**src/rtl/down_counter.sv**
```systemverilog
// rtl/down_counter.sv - loadable down counter with one-shot/periodic modes and terminal-count pulse
module down_counter #(
    parameter int WIDTH = 4
) (
    input  logic             clk,
    input  logic             clear,
    input  logic             en,
    input  logic             load,
    input  logic [WIDTH-1:0] load_val,
    input  logic             mode,
    input  logic             stop,
    output logic [WIDTH-1:0] count,
    output logic             tc,
    output logic             busy,
    output logic             done
);

    typedef enum logic [1:0] {
        ST_IDLE = 2'd0,
        ST_RUN  = 2'd1,
        ST_DONE = 2'd2
    } state_t;

    state_t           r_state;
    state_t           w_next_state;
    logic [WIDTH-1:0] r_count;
    logic [WIDTH-1:0] w_next_count;
    logic [WIDTH-1:0] r_reload;
    logic [WIDTH-1:0] w_next_reload;
    logic             r_tc;
    logic             w_next_tc;
    logic             w_count_zero;
    logic             w_count_one;

    assign w_count_zero = (r_count == '0);
    assign w_count_one  = (r_count == WIDTH'(1));

    always_ff @(posedge clk or posedge clear) begin
        if (clear) begin
            r_state  <= ST_IDLE;
            r_count  <= '0;
            r_reload <= '0;
            r_tc     <= 1'b0;
        end else begin
            r_state  <= w_next_state;
            r_count  <= w_next_count;
            r_reload <= w_next_reload;
            r_tc     <= w_next_tc;
        end
    end

    // tc is registered alongside the 1->0 step, so it is high while count reads 0
    always_comb begin
        w_next_state  = r_state;
        w_next_count  = r_count;
        w_next_reload = r_reload;
        w_next_tc     = 1'b0;
        if (stop) begin
            w_next_state = ST_IDLE;
        end else if (load) begin
            w_next_count  = load_val;
            w_next_reload = load_val;
            w_next_state  = (load_val != '0) ? ST_RUN : ST_IDLE;
        end else if (r_state == ST_RUN && en) begin
            if (!w_count_zero) begin
                w_next_count = r_count - WIDTH'(1);
                w_next_tc    = w_count_one;
            end else if (mode) begin
                w_next_count = r_reload;
            end else begin
                w_next_state = ST_DONE;
            end
        end
    end

    assign count = r_count;
    assign tc    = r_tc;
    assign busy  = (r_state == ST_RUN);
    assign done  = (r_state == ST_DONE);

endmodule

```
**config.mk**
```make
export PLATFORM = asap7
export DESIGN_NAME = down_counter
export DESIGN_NICKNAME = d
export VERILOG_FILES = /design/src/rtl/down_counter.sv
export SDC_FILE = /design/constraint.sdc
export NUM_CORES = 1
export LEC_CHECK = 0
export BUFFER_PORTS_ARGS = -buffer_cell BUFx4_ASAP7_75t_R
export CELL_PAD_IN_SITES_DETAIL_PLACEMENT = 1
export CELL_PAD_IN_SITES_GLOBAL_PLACEMENT = 1
export CORE_MARGIN = 1
export CORE_UTILIZATION = 35
export CORNER = WC
export CTS_CLUSTER_DIAMETER = 30
export CTS_CLUSTER_SIZE = 24
export DETAILED_ROUTE_END_ITERATION = 10
export PLACE_DENSITY_LB_ADDON = 0.1
export SLEW_MARGIN = 20
export SYNTH_ARGS = -nofsm -noshare
export SYNTH_HDL_FRONTEND = slang
export SYNTH_SLANG_ARGS = --single-unit
```
**constraint.sdc**
```tcl
# times in ps, capacitances in fF
create_clock -name clk -period 380 [get_ports clk]
set_input_delay 76 -clock clk [delete_from_list [all_inputs] [get_ports clk]]
set_output_delay 76 -clock clk [all_outputs]
set_load 3 [all_outputs]
```
==> results.toml, run 1 <==
[synth]
yosys_register_bits = 11
synth_top_area_cell = "DFFASRHQNx1"
ys_types = 25
synth_area_sq_um = 9.77
syn_avg_cell_area_sq_um = 0.136
yosys.area.top_type_share = 0.427
syn_inst = 72
yosys_warnings = 1
yosysSeqAreaShare = 0.427
synth.area.top_cells = "DFFASRHQNx1 (43%), NAND2x1 (8.1%), AO32x1 (7.2%)"

[worst_setup_path]
ff2ff_setup_slack_ps = 57
crit_path_start_kind = "flip-flop"
timing.rr.start = "count[0]$_DFFE_PP0P_"
arrival_ps = 282
r2r-end = "count[2]$_DFFE_PP0P_"
end_kind = "output pin"
critical_path_class = "flip-flop to output pin"
worstRegToRegCells = 4
critical_path.endpoint = "count[0]"
startpoint = "count[0]$_DFFE_PP0P_"
required_ps = 304
crit_fanout = 4

[final_layout]
finalInstanceArea_sq_um = 12.8
layout.area.seq_sq_um = 4.17
fillers = 186
multi_input_area_sq_um = 4.43
num_antenna_cells = 0
syn2layout_area_growth_pct = 31.5
num-nets-final = 110
drive_above_1_share = 0.354

[clock_tree]
cts_max_level = 1
cts.root.buffer_cell = "BUFx2"
cts_tree = "done"
clock-sinks = 11
cts_resized = 0
ctsLongestPathBuffers = 2
clk_pin_slew_ps = 32
clk_latency_ps = 59
numCtsBuffers = 3
cts_setup_buffers = 0
cts_hold_buf = 0

[route]
routed_via_density = 5.47
routed_wirelength_um = 207
dr_wl_m4_um = 14
drt_iter0_drc = 25
firstDrtPassIters = 2
wl_m2_um = 82
drc = 0
post_drt_wl_per_cell_um = 1.51
num_vias = 749
ant_nets = 0
m3_length_um = 99

[sta]
min_period_ps = 358
hold_viol = 0
finClkSkew_ps = 3.70
fmax_mhz = 2800
setup_violations = 0
min_period_over_period = 0.941
finalSetupTns_ps = 0
finalMaxSlewViolations = 0
slew_headroom = 0.547
worstMarginPinSlew_ps = 145
rsz0062_at_grt = "false"

[run]
drv_cap = 0

[global_routing]
grt_max_degree = 12
grt_overflow = 0
grt_pass1_vias = 768
grt_first_pass_wirelength_um = 343
grtUsageTotal = 0.0530

[place]
routabilityCongestion = 0.465
placed_area_sq_um = 12.6
io_buffer_count = 16
hpwl_um = 170

[pwr]
p_per_area_nw_per_um2 = 5930
peakVddDrop_mv = 1.94
p_leak_nw = 119

[die]
ios = 17
rows = 19
core-area_sq_um = 26.9
start_util = 0.364
die_x_um = 7.28
die-height_um = 7.28
die_area_sq_um = 53.0

[run_status]
status = "finished, final reports clean"

[min_path]
worstHoldPathType = "input port to flip-flop"
## per-layer routing
metal	GRT usage	part of all wire	vias up
M1	-	-	288
M3	0.109	0.48	35
M5	0.0208	0.048	0
M4	0.0195	0.068	16
M6	0	0	0
M7	0	0	-
M2	0.111	0.40	410
## cells in the mapped netlist
library cell	instances
AOI21x1	1
OAI21x1	1
OR4x1	2
BUFx6f	1
TIEHIx1	1
BUFx8	1
AND4x1	1
AND5x1	1
NAND2x1	9
OA211x2	1
NOR3x1	1
AND2x2	5
AND4x2	1
DFFASRHQNx1	11
INVx2	1
BUFx3	1
AO21x1	3
BUFx2	3
INVx1	10
OR3x1	1
OA21x2	4
AO32x1	6
AND3x1	2
NOR2x1	2
AOI211x1	2
## stage by stage
step                 util  power (mW)  worst slack (ps)  hold WS, ps  instances
floorplan               -      0.0517              65.0         67.6         82
detailed placement  0.467      0.0596              59.4          107        133
global route        0.478      0.0795              9.35         32.4        137
global placement    0.467      0.0593              62.3          106        133
finish              0.478      0.0762              22.4         37.5        137
CTS                 0.478      0.0770              15.8         34.1        137
## critical path: stages (launching register included)
cell         delay, ps
DFFASRHQNx1        120
INVx1               48
BUFx4               54
## report_power, final
group          internal, mW  switching [mW]
sequential           0.0258         0.00364
combinational        0.0145          0.0150
clock               0.00829         0.00893
total                0.0486          0.0275
## final cells by class
type                       instances  area share
sequential                        11       0.325
tie                               11      0.0375
clock buffer                       4      0.0227
multi-input combinational         43       0.345
inverter                          11      0.0386
tap                               38      0.0863
timing repair buffer              19       0.145
## state kept, by name (all words and copies together) (netlist names)
name and flops:
r_reload 4, count 4, tc 1, r_state 2
## placed cells by master, fill, tap and decap left out, types with 2 or more instances in the layout
cell	instances
AND2x2	5
AND3x1	2
AO21x1	3
AO32x1	6
AOI211x1	2
BUFx2	6
BUFx4	16
DFFASRHQNx1	11
INVx1	10
NAND2x1	9
NOR2x1	2
OA21x2	4
OR4x1	2
TIEHIx1	11
## kinds of logic (layout without fill, tap and decap cells)
kind of cell / after synthesis / after routing / synth area share
DFF: 11 / 11 / 0.427
AOI/OAI and AO/OA: 18 / 18 / 0.212
and+or+nand+nor: 25 / 25 / 0.242
other: 1 / 11 / 0.00448
buffers and inverters: 17 / 34 / 0.115
## worst min path at each step
stage	start	to	slack, ps	cells after the start
after floorplan	stop	r_state[1]$_DFFE_PP0P_	68	1
after global placement	stop	r_state[1]$_DFFE_PP0P_	106	2
after detailed placement	stop	r_state[1]$_DFFE_PP0P_	107	2
after CTS	stop	r_state[1]$_DFFE_PP0P_	34	2
after global routing	stop	r_state[1]$_DFFE_PP0P_	32	2
final	stop	r_state[1]$_DFFE_PP0P_	37	2
Power figures use the tool's default switching activity.
==> inputs of run 2 (changes only) <==
--- a/config.mk
+++ b/config.mk
@@ -5,15 +5,15 @@
 export SDC_FILE = /design/constraint.sdc
 export NUM_CORES = 1
 export LEC_CHECK = 0
-export BUFFER_PORTS_ARGS = -buffer_cell BUFx4_ASAP7_75t_R
 export CELL_PAD_IN_SITES_DETAIL_PLACEMENT = 1
 export CELL_PAD_IN_SITES_GLOBAL_PLACEMENT = 1
-export CORE_MARGIN = 1
 export CORE_UTILIZATION = 35
 export CORNER = WC
+export CTS_BUF_LIST = BUFx16f_ASAP7_75t_R
 export CTS_CLUSTER_DIAMETER = 30
 export CTS_CLUSTER_SIZE = 24
 export DETAILED_ROUTE_END_ITERATION = 10
+export DONT_BUFFER_PORTS = 1
 export PLACE_DENSITY_LB_ADDON = 0.1
 export SLEW_MARGIN = 20
 export SYNTH_ARGS = -nofsm -noshare
==> run 2 against run 1 <==
Net effect: utilization down 4.3 points; maximum frequency increased by 11%; clock skew is 2.0 ps lower; register-to-register slack about the same; cell area fell by 9.0%; via count down 10%; non-clock buffer count shrank 19; critical path depth up 2; hold slack got worse by 21 ps; power up 40%; clock power grew to 3.2 times the previous value; global-route usage is 0.13 points lower.
==> results.toml, run 2 (same netlist as run 1, synthesis figures left out) <==
[run_status]
status = "finished, final reports clean"

[pwr]
peakVddDrop_mv = 5.09
p_per_area_nw_per_um2 = 9150
p_leak_nw = 98.7
total_power_mw = 0.107

[sta]
rsz0062_at_grt = "false"
slew_headroom = 0.497
worstMarginPinSlew_ps = 161
finClkSkew_ps = 1.70
hold_viol = 0
holdWs_ps = 16.4
min_period_over_period = 0.846
setup_violations = 0
fmax_mhz = 3110
finalSetupTns_ps = 0
finalMaxSlewViolations = 0
min_period_ps = 321

[worst_setup_path]
crit_family = "flip-flops"
max_stage_delay_ps = 108
r2r-end = "count[0]$_DFFE_PP0P_"
crit_chain = "AND2x2 > AND3x1 > OA211x2 > AO21x1"
critical_path.endpoint = "count[0]$_DFFE_PP0P_"
crit_path_start_kind = "flip-flop"
startpoint = "count[1]$_DFFE_PP0P_"
cp_slowest_cell = "DFFASRHQNx1"
required_ps = 396
path_buf_inv = 0
end_kind = "flip-flop"
ff2ff_setup_slack_ps = 59
cp_num_cells = 4
arrival_ps = 338
crit_fanout = 5
timing.rr.start = "count[1]$_DFFE_PP0P_"
critical_path_class = "flip-flop to flip-flop"
worstRegToRegCells = 4

[clock_tree]
numCtsBuffers = 3
ctsLongestPathBuffers = 2
clk_latency_ps = 49
cts_max_level = 1
clk_pin_slew_ps = 12
cts_setup_buffers = 0
cts_resized = 0
cts.root.buffer_cell = "BUFx16f"
clock-sinks = 11
cts_hold_buf = 0
cts_tree = "done"

[route]
num_vias = 671
post_drt_wl_per_cell_um = 1.69
firstDrtPassIters = 2
routed_via_density = 5.69
drt_iter0_drc = 11
routed_wirelength_um = 200
drc = 0
ant_nets = 0

[die]
die-height_um = 7.28
core-area_sq_um = 26.9
rows = 19
ios = 17
die_x_um = 7.28
start_util = 0.364
die_area_sq_um = 53.0

[global_routing]
grt_first_pass_wirelength_um = 324
grt_overflow = 0
grt_pass1_vias = 693
grt_max_degree = 14
grtUsageTotal = 0.0517

[run]
drv_cap = 0

[final_layout]
drive_above_1_share = 0.188
layout_common_cells = "INVx1 (11), DFFASRHQNx1 (11), TIEHIx1 (11)"
num_antenna_cells = 0
syn2layout_area_growth_pct = 19.7
num-nets-final = 91
final_util = 0.435

[min_path]
worstHoldPathType = "input port to flip-flop"

[place]
hpwl_um = 160
io_buffer_count = 0
routabilityCongestion = 0.471
[run 2: cell types whose count changed in the layout (fill, tap and decap cells not counted), sizes merged]
cell | before | now
BUF | 23 | 3
INV | 11 | 12
[run 2: worst min path at each step]
stage / endpoint / slack (ps) / cells after the start / from
after global placement: r_state[1]$_DFFE_PP0P_ / 68 / 1 / stop
after CTS: r_state[1]$_DFFE_PP0P_ / 16 / 1 / stop
after global routing: r_state[1]$_DFFE_PP0P_ / 16 / 1 / stop
after detailed placement: r_state[1]$_DFFE_PP0P_ / 68 / 1 / stop
final: r_state[1]$_DFFE_PP0P_ / 16 / 1 / stop
after floorplan: r_state[1]$_DFFE_PP0P_ / 68 / 1 / stop
[run 2: cell type report]
| cell class | instances | area (sq um) |
|---|---|---|
| sequential | 11 | 4.17 |
| tie | 11 | 0.481 |
| clock inverter | 1 | 0.0437 |
| tap | 38 | 1.11 |
| inverter | 11 | 0.496 |
| clock buffer | 3 | 0.962 |
| fill | 182 | 15.2 |
| multi-input combinational | 43 | 4.43 |
[run 2: metal layers]
layer,up-vias,wire length [um],global-route usage,share of wire
M3,44,94,0.0962,0.47
M2,365,70,0.101,0.35
M5,0,13,0.0257,0.065
M6,0,0,0,0
M4,12,22,0.0341,0.11
M1,250,-,-,-
M7,-,0,0,0
[run 2: per-stage QoR]
stage / cell area, sq um / worst slack [ps] / cells
after global placement: 10.7 / 64.6 / 114
after CTS: 11.7 / 61.3 / 118
after global routing: 11.7 / 51.2 / 118
after floorplan: 10.2 / 65.0 / 82
final: 11.7 / 58.7 / 118
after detailed placement: 10.7 / 61.9 / 114
[run 2: where the power goes]
part | total, mW | switching (mW) | internal (mW)
logic | 0.0212 | 0.0123 | 0.00879
registers | 0.0301 | 0.00405 | 0.0260
clock network | 0.0557 | 0.0128 | 0.0429
total | 0.107 | 0.0291 | 0.0777
==> inputs of run 3 (changes only) <==
==> constraint.sdc (replaced) <==
# times in ps, capacitances in fF
create_clock -name clk -period 260 [get_ports clk]
set_input_delay 52 -clock clk [delete_from_list [all_inputs] [get_ports clk]]
set_output_delay 52 -clock clk [all_outputs]
set_load 3 [all_outputs]
==> run 3 against run 2 <==
Net effect: the run now ends with negative setup slack unresolved; clock power grew 46%; power grew 67%; sequential cell count stayed put; sequential share of layout area is 5.6 points lower; cell area up 19%; combinational power rose to 2.7 times the previous value; die area stayed put; clock-buffer cell count stayed put; critical endpoint is now busy; largest power group unchanged.
==> results.toml, run 3 (same netlist as run 1, synthesis figures left out) <==
[worst_setup_path]
crit_path_start_kind = "flip-flop"
worstRegToRegCells = 4
r2r-end = "count[3]$_DFFE_PP0P_"
end_kind = "output pin"
path_buf_inv = 2
required_ps = 208
crit_fanout = 3
crit_chain = "INVx1 > BUFx3 > AND2x4"
cp_slowest_cell = "DFFASRHQNx1"
critical_path_class = "flip-flop to output pin"
timing.rr.start = "r_state[1]$_DFFE_PP0P_"
crit_family = "flip-flops"
max_stage_delay_ps = 95
arrival_ps = 234
ff2ff_setup_slack_ps = -26

[pwr]
switching_share = 0.269
pwr-share-clk = 0.454
switching_power_mw = 0.0483
peakVddDrop_mv = 5.53
p_per_area_nw_per_um2 = 12900
power_frac_comb = 0.314
p_leak_nw = 143
intPower_mw = 0.131
total_power_mw = 0.179
p_seq_frac = 0.232

[final_layout]
num-nets-final = 113
drive_above_1_share = 0.412
num_antenna_cells = 0
syn2layout_area_growth_pct = 41.9
layout.area.seq_sq_um = 4.17
fillers = 193
layout_common_cells = "DFFASRHQNx1 (11), TIEHIx1 (11), BUFx2 (11)"
multi_input_area_sq_um = 4.51

[die]
core-area_sq_um = 26.9
ios = 17
start_util = 0.364
die-height_um = 7.28
die_x_um = 7.28
die_area_sq_um = 53.0
rows = 19

[sta]
worstMarginPinSlew_ps = 149
finalMaxSlewViolations = 0
setup_slack_ps = -26.2
slew_headroom = 0.533
hold_viol = 0
min_period_ps = 286
rsz0062_at_grt = "true"
finClkSkew_ps = 1.35
min_period_over_period = 1.10
setup_violations = 13
fmax_mhz = 3490

[route]
firstDrtPassIters = 2
post_drt_wl_per_cell_um = 1.66
drt_iter0_drc = 30
num_vias = 783
routed_wirelength_um = 232
routed_via_density = 5.59
ant_nets = 0
drc = 0

[global_routing]
grt_max_degree = 13
grt_overflow = 0
grtUsagem2 = 0.122
grt_pass1_vias = 805
groute.layer.m4.usage = 0.0236
grt_first_pass_wirelength_um = 376
grtUsageTotal = 0.0605
grt_util_m3 = 0.116
grt-busiest-layer = "M2"

[min_path]
worstHoldPathType = "input port to flip-flop"
min_to = "r_reload[0]$_DFFE_PP0P_"
holdPathStages = 1
holdCritStartpoint = "load_val[0]"

[place]
hpwl_um = 166
pre_cts_slack_ps = -25.7
io_buffer_count = 0
routabilityCongestion = 0.477

[clock_tree]
cts.root.buffer_cell = "BUFx16f"
clk_pin_slew_ps = 12
ctsLongestPathBuffers = 2
cts_max_level = 1
clock-sinks = 11
clk_latency_ps = 48
cts_tree = "done"
numCtsBuffers = 3

[run_status]
status = "finished with violations"
violations = "negative setup slack"

[run]
drv_cap = 0
[run 3: cell types whose count changed in the layout (fill, tap and decap cells not counted), sizes merged]
cell and delta:
BUF +22
[run 3: stage by stage]
step | area [sq um] | hold slack [ps] | util | TNS (ps) | cells
global placement | 11.8 | 47.3 | 0.440 | -110 | 129
detailed placement | 11.8 | 46.3 | 0.440 | -118 | 129
finish | 13.9 | 15.1 | 0.516 | -263 | 140
CTS | 13.6 | 14.5 | 0.507 | -263 | 137
global route | 13.9 | 13.6 | 0.516 | -358 | 140
floorplan | 10.2 | 43.6 | - | -261 | 82
[run 3: cell type report]
cell class	count	area share
Tie cell	11	0.0347
Multi-Input combinational cell	43	0.325
Timing Repair Buffer	22	0.144
Clock buffer	3	0.0694
Tap cell	38	0.0799
Inverter	11	0.0431
Sequential cell	11	0.301
Clock inverter	1	0.00315
[run 3: metal layers]
metal / part of all wire / vias up / wire (um)
M7: 0 / - / 0
M4: 0.086 / 15 / 20
M5: 0.073 / 0 / 17
M6: 0 / 0 / 0
M1: - / 294 / -
M2: 0.37 / 422 / 86
M3: 0.47 / 52 / 108
[run 3: power by group through the flow]
| stage | sequential (mW) | combinational, mW | clock, mW |
|---|---|---|---|
| 6_report | 0.0415 | 0.0563 | 0.0813 |
| 5_1_grt | 0.0419 | 0.0586 | 0.0836 |
| 4_1_cts | 0.0416 | 0.0535 | 0.0821 |
| 3_5_place_dp | 0.0418 | 0.0434 | 0 |
| 3_3_place_gp | 0.0417 | 0.0436 | 0 |
| 2_1_floorplan | 0.0434 | 0.0323 | 0 |
[run 3: timing repair]
| item | in CTS | in global routing |
|---|---|---|
| pin swaps | 5 | 3 |
| endpoints found under the setup margin | 13 | 13 |
| hold buffers | 2 | 0 |
| resized for setup | 20 | 0 |
| hold endpoints to repair | 1 | 0 |
| setup buffers | 2 | 3 |
| cloned | 0 | 0 |
[run 3: worst max-delay path by stage]
stage / from / to / slack (ps) / depth (start not counted)
detailed placement: r_state[1]$_DFFE_PP0P_ / count[3]$_DFFE_PP0P_ / -26 / 4
finish: r_state[0]$_DFFE_PP0P_ / busy / -26 / 3
global placement: r_state[1]$_DFFE_PP0P_ / count[2]$_DFFE_PP0P_ / -24 / 4
global route: r_state[1]$_DFFE_PP0P_ / count[3]$_DFFE_PP0P_ / -35 / 4
floorplan: r_state[1]$_DFFE_PP0P_ / count[3]$_DFFE_PP0P_ / -54 / 5
CTS: r_state[1]$_DFFE_PP0P_ / count[3]$_DFFE_PP0P_ / -26 / 4
